==> src/rtl/joystick_pkg.sv <==
// Shared types and frame constants for the joystick ADC scheduler.
package joystick_pkg;

   typedef enum logic [2:0] {
      IDLE,
      CS_SETUP,
      SHIFT,
      CS_HOLD,
      PUBLISH
   } round_state_t;

   localparam int FRAME_SCLKS     = 16;
   localparam int DATA_FIRST_EDGE = 7;
   localparam int ADC_BITS        = 10;
   localparam int CH_W            = 3;

   // sclk toggles per frame and width of the command bits after the start bit
   localparam int FRAME_TOGGLES   = 2 * FRAME_SCLKS;
   localparam int CMD_W           = CH_W + 2;

   // Command bits shifted out after the start bit: single-ended flag, channel, then zero
   function automatic logic [CMD_W-1:0] frame_cmd(input logic [CH_W-1:0] ch);
      return {1'b1, ch, 1'b0};
   endfunction

endpackage

==> src/rtl/joystick_adc_scheduler_frame.sv <==
// One MCP3008-style SPI frame: chip select, mode-0 sclk, command out, 10-bit result in.
module spi_adc_frame
   import joystick_pkg::*;
#(
   parameter int CLK_DIV = 8
) (
   input  logic                clk,
   input  logic                rst,
   input  logic                start,
   input  logic [CH_W-1:0]     channel,
   output logic                done,
   output logic [ADC_BITS-1:0] result,
   output logic                cs_n,
   output logic                sclk,
   output logic                mosi,
   input  logic                miso
);

   localparam int DIV_W = $clog2(CLK_DIV);
   localparam int TOG_W = $clog2(FRAME_TOGGLES + 1);
   localparam logic [DIV_W-1:0] DIV_LAST  = DIV_W'(CLK_DIV - 1);
   localparam logic [TOG_W-1:0] TOG_END   = TOG_W'(FRAME_TOGGLES);
   // sclk high phase preceding the falling edge after rising edge DATA_FIRST_EDGE
   localparam logic [TOG_W-1:0] CAP_FIRST = TOG_W'(2 * DATA_FIRST_EDGE - 1);

   logic             active;
   logic [DIV_W-1:0] div_cnt;
   logic [TOG_W-1:0] tog_cnt;
   logic [CMD_W-1:0] cmd_sr;
   logic             miso_meta;
   logic             miso_sync;
   logic             launch;
   logic             phase_end;
   logic             capture;

   assign launch    = start && !active;
   assign phase_end = active && (div_cnt == DIV_LAST);
   // Event after the last toggle is the cs_n release, so done lines up with cs_n rising
   assign done      = phase_end && (tog_cnt == TOG_END);
   // Last clk cycle of an sclk high phase inside the data window
   assign capture   = phase_end && sclk && (tog_cnt >= CAP_FIRST);

   // Two-flop synchronizer for the asynchronous ADC data line
   always_ff @(posedge clk) begin
      miso_meta <= miso;
      miso_sync <= miso_meta;
   end

   // Frame sequencing: setup phase, 32 sclk toggles, then release chip select
   always_ff @(posedge clk or posedge rst) begin
      if (rst) begin
         active  <= 1'b0;
         cs_n    <= 1'b1;
         sclk    <= 1'b0;
         mosi    <= 1'b0;
         div_cnt <= '0;
         tog_cnt <= '0;
         cmd_sr  <= '0;
      end else if (launch) begin
         active  <= 1'b1;
         cs_n    <= 1'b0;
         sclk    <= 1'b0;
         mosi    <= 1'b1;
         div_cnt <= '0;
         tog_cnt <= '0;
         cmd_sr  <= frame_cmd(channel);
      end else if (active) begin
         if (phase_end) begin
            div_cnt <= '0;
            if (tog_cnt == TOG_END) begin
               active <= 1'b0;
               cs_n   <= 1'b1;
               mosi   <= 1'b0;
            end else begin
               sclk    <= ~sclk;
               tog_cnt <= tog_cnt + 1'b1;
               // Next command bit goes out with each falling edge
               if (sclk) begin
                  mosi   <= cmd_sr[CMD_W-1];
                  cmd_sr <= {cmd_sr[CMD_W-2:0], 1'b0};
               end
            end
         end else begin
            div_cnt <= div_cnt + 1'b1;
         end
      end
   end

   // Result shift register, MSB first, cleared at frame launch
   always_ff @(posedge clk) begin
      if (launch) begin
         result <= '0;
      end else if (capture) begin
         result <= {result[ADC_BITS-2:0], miso_sync};
      end
   end

endmodule

==> src/rtl/joystick_adc_scheduler.sv <==
// Joystick ADC scheduler: periodic/triggered rounds converting X then Y, published as a pair.
module joystick_adc_scheduler
   import joystick_pkg::*;
#(
   parameter int              CLK_DIV       = 8,
   parameter int              SAMPLE_PERIOD = 50000,
   parameter logic [CH_W-1:0] CH_X          = 3'd0,
   parameter logic [CH_W-1:0] CH_Y          = 3'd1
) (
   input  logic                clk,
   input  logic                rst,
   input  logic                enable,
   input  logic                trigger,
   output logic                adc_cs_n,
   output logic                adc_sclk,
   output logic                adc_mosi,
   input  logic                adc_miso,
   output logic [ADC_BITS-1:0] digital_x,
   output logic [ADC_BITS-1:0] digital_y,
   output logic                sample_valid,
   output logic                busy,
   output logic                overrun
);

   localparam int DIV_W = $clog2(CLK_DIV);
   localparam int TMR_W = $clog2(SAMPLE_PERIOD);
   localparam logic [DIV_W-1:0] DIV_LAST    = DIV_W'(CLK_DIV - 1);
   localparam logic [TMR_W-1:0] PERIOD_LAST = TMR_W'(SAMPLE_PERIOD - 1);

   round_state_t        state;
   round_state_t        state_nx;
   logic [TMR_W-1:0]    tmr;
   logic                tick;
   logic                start_req;
   logic [DIV_W-1:0]    hold_cnt;
   logic                axis_y;
   logic                pending;
   logic                frame_start;
   logic                start_y;
   logic                latch_x;
   logic                publish;
   logic [CH_W-1:0]     frame_ch;
   logic                frame_done;
   logic [ADC_BITS-1:0] frame_result;
   logic [ADC_BITS-1:0] x_hold;

   assign tick      = enable && (tmr == PERIOD_LAST);
   // A tick and a trigger together are a single start event
   assign start_req = tick || trigger;
   assign frame_ch  = start_y ? CH_Y : CH_X;
   assign busy      = (state != IDLE);

   spi_adc_frame #(
      .CLK_DIV (CLK_DIV)
   ) u_frame (
      .clk     (clk),
      .rst     (rst),
      .start   (frame_start),
      .channel (frame_ch),
      .done    (frame_done),
      .result  (frame_result),
      .cs_n    (adc_cs_n),
      .sclk    (adc_sclk),
      .mosi    (adc_mosi),
      .miso    (adc_miso)
   );

   // Sample timer: free-runs while enabled, parked at zero otherwise
   always_ff @(posedge clk or posedge rst) begin
      if (rst) begin
         tmr <= '0;
      end else if (!enable || tick) begin
         tmr <= '0;
      end else begin
         tmr <= tmr + 1'b1;
      end
   end

   // Round state register
   always_ff @(posedge clk or posedge rst) begin
      if (rst) begin
         state <= IDLE;
      end else begin
         state <= state_nx;
      end
   end

   // Round sequencing: X frame, chip-select hold, Y frame, publish
   always_comb begin
      state_nx    = state;
      frame_start = 1'b0;
      start_y     = 1'b0;
      latch_x     = 1'b0;
      publish     = 1'b0;
      case (state)
         IDLE: begin
            if (start_req) begin
               frame_start = 1'b1;
               state_nx    = CS_SETUP;
            end
         end
         CS_SETUP: begin
            if (hold_cnt == DIV_LAST) begin
               state_nx = SHIFT;
            end
         end
         SHIFT: begin
            if (frame_done) begin
               if (axis_y) begin
                  publish  = 1'b1;
                  state_nx = PUBLISH;
               end else begin
                  latch_x  = 1'b1;
                  state_nx = CS_HOLD;
               end
            end
         end
         CS_HOLD: begin
            if (hold_cnt == DIV_LAST) begin
               frame_start = 1'b1;
               start_y     = 1'b1;
               state_nx    = CS_SETUP;
            end
         end
         PUBLISH: begin
            if (pending || start_req) begin
               frame_start = 1'b1;
               state_nx    = CS_SETUP;
            end else begin
               state_nx = IDLE;
            end
         end
         default: state_nx = IDLE;
      endcase
   end

   // Phase counter restarts on every state change; it times setup and hold
   always_ff @(posedge clk or posedge rst) begin
      if (rst) begin
         hold_cnt <= '0;
      end else if (state_nx != state) begin
         hold_cnt <= '0;
      end else begin
         hold_cnt <= hold_cnt + 1'b1;
      end
   end

   // Remember which axis the running frame belongs to
   always_ff @(posedge clk or posedge rst) begin
      if (rst) begin
         axis_y <= 1'b0;
      end else if (frame_start) begin
         axis_y <= start_y;
      end
   end

   // One-deep pending request; a request arriving with pending already set is lost
   always_ff @(posedge clk or posedge rst) begin
      if (rst) begin
         pending <= 1'b0;
         overrun <= 1'b0;
      end else if (state == PUBLISH) begin
         // One request restarts the round now, a second one stays queued
         pending <= pending && start_req;
      end else if (state != IDLE && start_req) begin
         if (pending) begin
            overrun <= 1'b1;
         end else begin
            pending <= 1'b1;
         end
      end
   end

   // X result is parked until the Y frame completes so both publish together
   always_ff @(posedge clk) begin
      if (latch_x) begin
         x_hold <= frame_result;
      end
   end

   // Published pair and its one-cycle valid strobe
   always_ff @(posedge clk or posedge rst) begin
      if (rst) begin
         sample_valid <= 1'b0;
         digital_x    <= '0;
         digital_y    <= '0;
      end else begin
         sample_valid <= publish;
         if (publish) begin
            digital_x <= x_hold;
            digital_y <= frame_result;
         end
      end
   end

endmodule

==> config.mk <==
export PLATFORM = asap7
export DESIGN_NAME = joystick_adc_scheduler
export DESIGN_NICKNAME = d
export VERILOG_FILES = /design/src/rtl/joystick_pkg.sv /design/src/rtl/joystick_adc_scheduler_frame.sv /design/src/rtl/joystick_adc_scheduler.sv
export SDC_FILE = /design/constraint.sdc
export NUM_CORES = 1
export LEC_CHECK = 0
export ABC_AREA = 1
export BUFFER_PORTS_ARGS = -buffer_cell BUFx2_ASAP7_75t_R
export CORE_MARGIN = 1
export CORE_UTILIZATION = 60
export CORNER = WC
export DETAILED_ROUTE_END_ITERATION = 10
export PLACE_DENSITY = 0.83
export SKIP_CTS_REPAIR_TIMING = 1
export SYNTH_ARGS = -nofsm -noshare
export SYNTH_HDL_FRONTEND = slang
export SYNTH_SLANG_ARGS = --single-unit
==> constraint.sdc <==
# times in ps, capacitances in fF
create_clock -name clk -period 528 [get_ports clk]
set_clock_uncertainty 10 [all_clocks]
set_input_delay 79.2 -clock clk [delete_from_list [all_inputs] [get_ports clk]]
set_output_delay 79.2 -clock clk [all_outputs]
set_load 1 [all_outputs]
==> results.md, run 1 <==
Global route:
- The number of global-route vias before repair came to 3,544.
- The total routing resource utilization after global routing is 0.0777.
- The first-pass GRT wire length is 1530 um.
- The maximum number of pins on one net before global-route repair is 46.
- After global routing the overflow that remains totals 0.

Timing:
- The final hold violation count is 0.
- Setup repair after global routing left no endpoint under its margin.
- The clock period minus worst slack is 480 ps.
- The aggregate negative setup slack is 0 ps.
- Setup violations remaining at the end of the flow were counted as 0.
- Timing would allow up to 2080 MHz.
- The worst-case setup margin in the final layout is 48.2 ps.
- The total count of max-transition violations in the final report is 0.
- The share of the cycle needed by the critical path after routing is 0.909.
- The relative slew slack is 0.372.
- For the pin with the worst max-slew slack, the measured transition is 201 ps.

Floorplan:
- In this run the horizontal extent of the chip is 12.1 um.
- During I/O placement, the number of pins put on the boundary was 31.
- The vertical die dimension is 12.1 um.
- The floorplan has 36 rows.
- The die covers 145 um2.
- The core region is 97.1 um2.
- The initial utilization of the core area, before any placement, comes to 0.626.

Run status:
- The flow ran to the end, and the final reports show no timing, DRC or antenna violations.

Clock tree:
- The count of H-tree levels built during CTS is 3.
- The clock reaches the later pin of the worst-skew pair after 100 ps.
- Clock tree synthesis inserted a total of 9 buffers.
- The TritonCTS clock tree is built.
- Clock-pin slew was measured on the worst setup and hold paths at 69 ps.
- The tree is rooted in a BUFx2.
- Clock tree synthesis found a total of 84 sinks.
- The longest clock path from root to sink contains 2 buffers.

Yosys:
- In the synthesized netlist, the number of instances is 438.
- In this run, synthesis produced a sequential element count of 84.
- For this run, the register share of the synthesized area comes to 0.492.
- The leading area contributor after synthesis is DFFASRHQNx1.
- The share of the synthesized area in the top cell type is 0.387.
- A synthesized cell averages 0.139 um2.
- By area the synthesized netlist is led by DFFASRHQNx1 39%, DFFHQNx1 11%, NOR2x1 8.4%.
- The number of distinct library cells after synthesis is 31.
- For this run, the number of Yosys warnings is 1.
- The area of the mapped netlist is 60.8 um2.

Placed design:
- The weighted congestion at the end of routability-driven global placement is 0.533.
- The post-place setup slack is 60.1 ps.
- The quantity of I/O buffers inserted on ports is 30.
- The placed wire-length estimate is 627 um.

Setup path:
- For this run, the slowest stage of the critical path takes 128 ps.
- STA classifies the critical path endpoint as a flop.
- Traced cell by cell, the critical path runs through NAND2x1 > NOR2x1 > NAND3x2 > NOR2x2 > AND3x1 > BUFx6f > NAND2x1 > OA21x2.
- The required time of the critical path is 588 ps.
- The slowest stage of the critical path is the DFFASRHQNx1 cell.
- The largest driver fanout on the critical path is 41.
- On the critical path the largest part of the delay comes from simple AND/OR/NAND/NOR gates.
- Counting stages on the worst path, the most repeated cell is NAND2x1.
- The type of the setup path with the least slack is flop to flop.
- The worst path buffer plus inverter count is 1.
- Data arrives at the worst endpoint at 540 ps.
- STA classifies the critical path startpoint as a flop.

Cells and area:
- The antenna diode instance count is 0.
- The layout has 481 filler cells.
- The area growth from synthesis to layout is 14.0%.
- The ratio of cells with drive above 1 in the final layout is 0.222.
- The final layout net count is 541.

Detailed routing:
- The post-detailed-route via-to-cell ratio is 5.93.
- The count of nets left with antenna violations after detail routing is 0.
- The first-pass iteration count of the detailed router is 4.
- The DRC violation count after routing is 0.
- After the first detailed-routing iteration, the DRC count stood at 70.
- After detailed routing, the average wire length per cell comes to 1.42 um.
- The overall via count from detail_route is 3,638.
- Summed over all layers, the routed wires come to 868 um.

Power:
- Summed over all cells, the static leakage comes to 0.806 uW.
- The cell area power density is 3250 nW/um2.
- VDD sags by at most 0.00171 V.

Run:
- Across the run, the number of max-cap violations was 0.

Min path:
- The worst hold path class is primary input to async pin.
[state kept, by name, summed over array words and instances (netlist names), 2 cells and up]
| signal | cells |
|---|---|
| u_frame.result | 10 |
| tmr | 16 |
| hold_cnt | 3 |
| x_hold | 10 |
| digital_y | 10 |
| u_frame.tog_cnt | 6 |
| u_frame.cmd_sr | 4 |
| digital_x | 10 |
| state | 2 |
| u_frame.div_cnt | 3 |
[power by group]
group | switching, uW | leakage [uW] | internal (uW) | total, uW
sequential | 0.487 | 0.181 | 103 | 104
clock | 48.2 | 0.0429 | 64.6 | 113
combinational | 6.09 | 0.581 | 1.48 | 8.15
total | 54.8 | 0.806 | 170 | 225
[layer usage]
| metal | routed length (um) | vias to the layer above | global-route usage |
|---|---|---|---|
| M4 | 49 | 31 | 0.0190 |
| M6 | 0 | 0 | 0 |
| M3 | 470 | 142 | 0.171 |
| M7 | 0 | - | 0 |
| M5 | 23 | 0 | 0.0224 |
| M2 | 323 | 2004 | 0.165 |
| M1 | - | 1461 | - |
[synthesized netlist by cell type (all sizes together)]
cell type and number:
AO21 45, NAND2 47, OA211 1, OAI21 11, DFFASRHQN 62, AOI21 11, INV 92, AND3 21
NOR2 62, NAND3 8, XNOR2 1, OR3 8, OR2 1, AND2 20, TIEHI 1, BUF 12
OA21 7, DFFHQN 22, XOR2 1, NOR3 5
[area by class of cell]
cell class | count | area [um2] | share of cell area
inverter | 92 | 4.10 | 0.0591
tie | 62 | 2.71 | 0.0391
tap | 72 | 2.10 | 0.0303
multi-input combinational | 249 | 25.2 | 0.364
timing repair buffer | 38 | 2.93 | 0.0423
sequential | 84 | 29.9 | 0.432
clock buffer | 16 | 2.29 | 0.0330
[cells in the final DEF (no fill, tap or decap), drive strengths merged, types with 20 or more instances in the layout]
master | Yosys | layout
BUF | 12 | 54
TIEHI | 1 | 62
AND2 | 20 | 20
AO21 | 45 | 45
AND3 | 21 | 21
NAND2 | 47 | 47
DFFASRHQN | 62 | 62
INV | 92 | 92
NOR2 | 62 | 62
DFFHQN | 22 | 22
[cells by family after synthesis]
group	Yosys count	share of synthesized area
buffers and inverters	104	0.0917
DFF	84	0.492
AOI/OAI and AO/OA	75	0.125
other	1	0.000720
and+or+nand+nor	172	0.285
xor gates and xnor gates	2	0.00528
[final timing paths]
check                               endpoint  slack (ps)  cells after the start                from
hold / removal                  digital_x[2]          11                      2                 rst
max in group asynchronous  u_frame.cmd_sr[1]         350                      3                 rst
hold reg to reg            u_frame.miso_sync          52                      1   u_frame.miso_meta
setup reg to reg                digital_y[9]          48                      8  u_frame.tog_cnt[0]
setup / recovery                digital_y[9]          48                      8  u_frame.tog_cnt[0]
min in group clk           u_frame.miso_meta          15                      3            adc_miso
[per-stage QoR]
step	hold WS [ps]	area [um2]	utilization	cells	power [uW]
2_1_floorplan	52.6	63.4	-	499	115
3_3_place_gp	54.1	66.8	0.688	594	116
3_5_place_dp	53.9	66.8	0.688	594	116
4_1_cts	-39.2	69.1	0.711	610	226
5_1_grt	2.83	69.3	0.713	613	232
6_report	10.9	69.3	0.713	613	225
Power figures use the tool's default switching activity.
==> run 2: changes to the inputs <==
--- a/config.mk
+++ b/config.mk
@@ -5,14 +5,11 @@
 export SDC_FILE = /design/constraint.sdc
 export NUM_CORES = 1
 export LEC_CHECK = 0
-export ABC_AREA = 1
 export BUFFER_PORTS_ARGS = -buffer_cell BUFx2_ASAP7_75t_R
-export CORE_MARGIN = 1
 export CORE_UTILIZATION = 60
 export CORNER = WC
 export DETAILED_ROUTE_END_ITERATION = 10
 export PLACE_DENSITY = 0.83
-export SKIP_CTS_REPAIR_TIMING = 1
 export SYNTH_ARGS = -nofsm -noshare
 export SYNTH_HDL_FRONTEND = slang
 export SYNTH_SLANG_ARGS = --single-unit
==> results.md, run 2 <==
Clock tree:
- Hold repair after CTS inserted 4 buffers.
- The clock-pin slew reported for the worst setup and hold paths after clock tree synthesis is 62 ps.
- In this run, CTS created clock tree buffers numbering 9.
- The count of H-tree levels built during CTS is 3.
- The buffer levels on the longest clock path is 2.
- In this run the post-CTS setup repair buffer count came out at 0.
- The TritonCTS clock tree is built.
- Gates resized during post-CTS repair numbered 0.
- At the later pin of the worst-skew pair, clock insertion delay measures 100 ps.
- The root buffer cell is BUFx2.
- The TritonCTS sink count is 84.

Timing:
- Setup repair after global routing left no endpoint under its margin.
- At the pin with the least slew margin, the transition time is 169 ps.
- Setup violations remaining at the end of the flow were counted as 0.
- The total count of max-transition violations in the final report was 0.
- The aggregate negative setup slack is 0 ps.
- The share of the cycle needed by the critical path after routing is 0.966.
- For this run, the top clock speed supported by timing is 1960 MHz.
- The clock period minus worst slack is 510 ps.
- The final hold violation count is 0.
- The relative slew slack is 0.473.

Placed design:
- The quantity of I/O buffers inserted on ports is 30.
- The congestion estimate from routability-driven global placement came to 0.527.
- The instance area after placement is 62.6 um2.
- After legalization and detailed placement, the total HPWL measured 663 um.
- The cell total after placement is 542.

Detailed routing:
- In the routed design, unresolved DRC markers number 0.
- The final layout contains routed wiring with a total length of 901 um.
- The violation count after the first detailed-route iteration is 100.
- Dividing the detail-routed via count by the number of cells gives 6.52.
- Summing over every cut layer, the via total after detailed routing is 3,663.
- Dividing the detail-routed wire length by the instance count gives 1.60 um.
- The first-pass iteration count of the detailed router is 4.
- The count of nets left with antenna violations after detail routing is 0.

Yosys:
- A synthesized cell averages 0.147 um2.
- Among all flip-flop cells after synthesis, the most frequent one is DFFASRHQNx1.
- NAND2x1 is the most common cell in the netlist.
- For this run, asynchronously set or reset flops after synthesis account for 0.738.
- In the synthesized netlist, the cells that appear most often are 65 x NAND2x1, 62 x DFFASRHQNx1, 55 x INVx1.
- The area of the mapped netlist is 57.6 um2.
- The number of synthesis warnings is 1.
- Synthesis handed over a netlist of 393 instances.
- The flop and latch count out of synthesis is 84.
- The leading area contributor after synthesis is DFFASRHQNx1.
- Of the post-synthesis cell area, the dominant cell type holds 0.408.
- After synthesis, the cell types taking the most area are DFFASRHQNx1 41%, DFFHQNx1 11%, NAND2x1 9.9%.
- The share of the Yosys chip area taken by registers is 0.519.
- The synthesized netlist contains 30 unique library cells.

Global route:
- The first-pass GRT wire length is 1550 um.
- The aggregate global routing overflow is 0.
- The maximum number of pins on one net before global-route repair is 36.
- The number of global-route vias before repair is 3,405.
- In the global route stage, overall resource usage came out at 0.0852.

Cells and area:
- The area taken by multi-input logic gates is 22.1 um2.
- Once layout is complete, the cells apart from fillers number 562.
- Leaving out fill and tap cells, the most frequent cells in the layout are 65 x NAND2x1, 62 x DFFASRHQNx1, 62 x TIEHIx1, 56 x BUFx2, 54 x INVx1.
- In the final layout, the share of cells above drive strength 1 is 0.300.
- The final layout net count is 490.
- The leading cell type in the layout, fill and taps excluded is NAND2x1.
- The number of antenna diodes in the final layout is 0.
- Summing all non-filler instances in the final layout gives an area of 65.1 um2.
- Summing all flip-flop and latch instances after layout gives 29.9 um2.
- The register with the most flip-flops in the layout has 16 of them.
- Compared with the post-synthesis result, the final layout area differs by 12.9%.
- The layout has 496 filler cells.
- Counting flops per register, the top entry is tmr.

Floorplan:
- The area of the core is 95.0 um2.
- The number of standard-cell rows in the floorplan is 36.
- The die is 11.8 um tall.
- Measured along the x axis, the die boundary spans 11.8 um.
- The initial core utilization is 0.607.
- 31 I/O pins were placed.
- The area of the die is 139 um2.

Setup path:
- The worst setup path is of the flop to flop kind.
- The arrival time reported for the critical path endpoint is 596 ps.
- STA classifies the critical path startpoint as a flop.
- STA classifies the critical path endpoint as a flop.
- For the worst setup path, the data required time is 613 ps.
- The largest driver fanout on the critical path is 22.

Min path:
- The worst hold path class is primary input to flop.

Power:
- For this design the ratio of total power to cell area is 6000 nW/um2.
- The total power is 391 uW.
- The worst voltage drop across the vdd grid is 0.00197 V.
- Summed over all cells, the static leakage comes to 0.692 uW.

Run status:
- The flow ran to the end, and the final reports show no timing, DRC or antenna violations.

Run:
- The max-capacitance violation count is 0.
-- run 2: changes by cell type after synthesis, sizes merged, moves of 14 or more --
cell / before / now
AO21: 45 / 4
OA21: 7 / 35
BUF: 12 / 29
INV: 92 / 55
NOR2: 62 / 4
OA211: 1 / 15
NAND2: 47 / 65
-- run 2: cell families after synthesis --
family                    count (synthesis)  synth area share
and+or+nand+nor                         148             0.235
DFF                                      84             0.519
buffers and inverters                    84            0.0961
AOI/OAI and AO/OA                        70             0.133
xor gates and xnor gates                  6            0.0167
other                                     1          0.000759
-- run 2: critical path: stages (launching register included) --
cell	delay (ps)
DFFASRHQNx1	118
OR4x1	76
OR4x1	69
OR4x2	75
AO21x2	77
OA211x2	79
-- run 2: through the flow --
| step | hold slack, ps | utilization | worst slack [ps] |
|---|---|---|---|
| 2_1_floorplan | 52.6 | - | -17.1 |
| 3_3_place_gp | 54.7 | 0.659 | 40.2 |
| 3_5_place_dp | 55.9 | 0.659 | 29.4 |
| 4_1_cts | 10.3 | 0.685 | 20.7 |
| 5_1_grt | 3.96 | 0.685 | 6.60 |
| 6_report | 14.2 | 0.685 | 17.8 |
-- run 2: worst paths after layout --
check / startpoint / end / slack (ps) / cells after the start
setup / recovery: tmr[2] / u_frame.tog_cnt[0] / 18 / 5
hold / removal: adc_miso / u_frame.miso_meta / 14 / 3
setup reg to reg: tmr[2] / u_frame.tog_cnt[0] / 18 / 5
hold reg to reg: u_frame.miso_meta / u_frame.miso_sync / 54 / 1
max in group asynchronous: rst / digital_y[1] / 330 / 4
min in group asynchronous: rst / digital_x[6] / 15 / 3
-- run 2: final cells by class --
type	count	share of cell area
clock buffers	14	0.0269
clock inverters	2	0.00649
inverters	55	0.0374
multi-input cells	224	0.340
flip-flops and latches	84	0.460
well taps	72	0.0323
tie cells	62	0.0417
repair buffers	49	0.0555
-- run 2: metal layers --
layer  vias up  track usage  wire length (um)
M6           0            0                 0
M5           0       0.0289                27
M7           -            0                 0
M1        1391            -                 -
M4          34       0.0183                78
M3         213        0.169               457
M2        2025        0.204               338
-- run 2: report_power, final --
group	internal [uW]	total (uW)	switching [uW]
Combinational	60.1	114	53.5
Clock	49.4	99.6	50.1
Sequential	153	177	23.9
Total	263	391	127
==> run 3: changes to the inputs <==
==> constraint.sdc (replaced) <==
# times in ps, capacitances in fF
create_clock -name clk -period 528 [get_ports clk]
set_clock_uncertainty 10 [all_clocks]
set_input_delay 26.4 -clock clk [delete_from_list [all_inputs] [get_ports clk]]
set_output_delay 26.4 -clock clk [all_outputs]
set_load 1 [all_outputs]
==> results.md, run 3 (synthesized netlist as in run 2, its figures left out) <==
Cells and area:
- The final layout net count is 499.
- The antenna diode instance count is 0.
- Of the cells placed in the final design, the portion with a size suffix greater than 1 is 0.313.
- In the layout the commonest cells are 65 x NAND2x1, 64 x BUFx2, 62 x DFFASRHQNx1, 62 x TIEHIx1, 54 x INVx1.
- The register with the most flip-flops in the layout has 16 of them.
- The library cell used most frequently in the layout, excluding fill and tap cells, is NAND2x1.
- Counting flops per register, the top entry is tmr.
- From synthesis to final layout, the design area changed by 13.4%.

Run status:
- The run finished with clean final reports.

Setup path:
- Data on the critical path is required at its endpoint by 619 ps.
- Among all stages on the critical path, the largest delay is contributed by DFFASRHQNx1.
- Together, buffers and inverters on the worst path number 0.
- The kind of capture point of the worst setup path is a flop.
- The critical path is of the flop to flop type.
- In this design, the largest share of critical-path delay is due to simple AND/OR/NAND/NOR gates.
- Among the stages of the critical path, the cell type that occurs most often is OR4x1.
- Along the worst path, the maximum fanout reaches 22.
- The largest single stage delay on the critical path is 117 ps.
- The worst setup path is launched from a flop.
- Traced cell by cell, the critical path runs through OR4x1 > OR4x1 > OR4x2 > AO21x2 > OA211x2.
- Data arrives at the worst endpoint at 594 ps.

Floorplan:
- The vertical die dimension is 11.8 um.
- The floorplan step set the die width to 11.8 um.
- The die covers 139 um2.
- The area of the core is 95.0 um2.
- The number of primary I/O pins is 31.
- Row generation in the floorplan step produced 36 rows.
- The initial core utilization is 0.607.

Global route:
- The number of global-route vias before repair is 3,361.
- The first-pass GRT wire length is 1540 um.
- In the global route stage, overall resource usage came out at 0.0842.
- Entering global routing, the biggest net connects 46 pins.
- The total overflow left after global routing is 0.

Clock tree:
- Post-CTS repair changed the size of 0 cells.
- The count of H-tree levels built during CTS is 3.
- CTS saw 84 sinks.
- The root buffer cell is BUFx2.
- The buffer levels on the longest clock path is 2.
- The source-to-sink clock delay at the later pin of the worst-skew pair is 101 ps.
- The clock-pin slew reported for the worst setup and hold paths after clock tree synthesis is 65 ps.
- TritonCTS built the clock tree.
- Buffers added to address setup during post-CTS repair amount to 0.
- The CTS buffer count is 9.

Detailed routing:
- The final route contains 3,659 vias.
- Before antenna repair, the detailed router went through 3 iterations.
- The violation count after the first detailed-route iteration is 101.
- For this run, design rule violations remaining after detail routing come to 0.
- The count of nets left with antenna violations after detail routing is 0.
- Dividing the detail-routed wire length by the instance count gives 1.59 um.
- The routed design has 908 um of wire.
- The post-detailed-route via-to-cell ratio is 6.41.

Timing:
- Of the available clock period, the critical path in the final layout requires 0.952.
- The slew at the pin closest to its max-slew limit is 215 ps.
- Summed over all failing endpoints, the final setup total negative slack is 0 ps.
- The clock period minus worst slack is 503 ps.
- Setup repair after global routing left no endpoint under its margin.
- The total count of max-transition violations in the final report is 0.
- The final hold violation count is 0.
- For this run, the top clock speed supported by timing is 1990 MHz.
- The count of endpoints failing setup in the final report is 0.
- The relative slew slack is 0.329.

Placed design:
- At the end of routability-driven placement, the weighted congestion stood at 0.540.
- The quantity of I/O buffers inserted on ports is 30.
- After legalization and detailed placement, the total HPWL measured 645 um.

Run:
- The max-capacitance violation count is 0.

Power:
- VDD sags by at most 0.00227 V.
- The total power is 386 uW.
- The cell area power density is 5900 nW/um2.
- The total leakage power is 0.698 uW.

Min path:
- The path class of the tightest hold or removal check is primary input to flop.
## run 3: cell types whose count changed in the layout (fill, tap and decap cells not counted)
cell | previous run | this run
BUFx2 | 56 | 64
BUFx4f | 0 | 1
BUFx3 | 3 | 4
CKINVDCx5p33 | 1 | 0
INVx3 | 1 | 2
BUFx8 | 1 | 0
INVx6 | 0 | 1
BUFx10 | 2 | 1
## run 3: worst reg2reg max path: cells and delay by family (launching register included)
kind	cells	stage delay, ps
AO/OA/AOI/OAI	2	161
AND/OR/NAND/NOR	3	218
flip-flops	1	117
## run 3: report_power, final
group / internal (uW) / total, uW / switching [uW]
Sequential: 153 / 177 / 23.7
Clock: 41.6 / 92.6 / 51.0
Combinational: 60.8 / 116 / 54.7
Total: 255 / 386 / 129
## run 3: repair_timing
item                                   4_1_cts  5_1_grt
endpoints found under the hold margin       57        1
setup endpoints to repair                    0        0
hold buffers                                13        1
## run 3: per-layer routing
layer  vias to the layer above  wire length (um)  share of wire  global-route usage
M7                           -                 0              0                   0
M2                        2019               338           0.37               0.198
M6                           0                 0              0                   0
M3                         199               464           0.51               0.170
M1                        1409                 -              -                   -
M5                           0                27          0.030              0.0274
M4                          32                77          0.085              0.0183
## run 3: final timing paths
path	start	endpoint	slack, ps	depth (start not counted)
worst max-delay path	tmr[2]	u_frame.result[0]	25	5
worst min-delay path	adc_miso	u_frame.miso_meta	12	5
worst max register to register	tmr[2]	u_frame.result[0]	25	5
worst min register to register	u_frame.miso_meta	u_frame.miso_sync	54	1
max in group asynchronous	rst	tmr[7]	318	6
min in group asynchronous	rst	digital_x[3]	27	5
## run 3: layout make-up
type                       count  area, um2
sequential                    84       29.9
fill                         488       29.6
multi-input combinational    224       22.1
timing repair buffer          58       4.29
tie                           62       2.71
inverter                      55       2.43
tap                           72       2.10
clock buffer                  13       1.49
clock inverter                 3      0.292
## run 3: stage by stage
stage	setup WS [ps]	std cells	cell area, um2	utilization	hold WS [ps]
after floorplan	-17.1	454	60.3	-	0.378
after global placement	39.8	541	62.6	0.659	25.6
after detailed placement	33.8	541	62.6	0.659	25.5
after CTS	27.9	570	65.3	0.687	7.48
after global routing	15.1	571	65.4	0.688	2.56
final	25.1	571	65.4	0.688	11.7
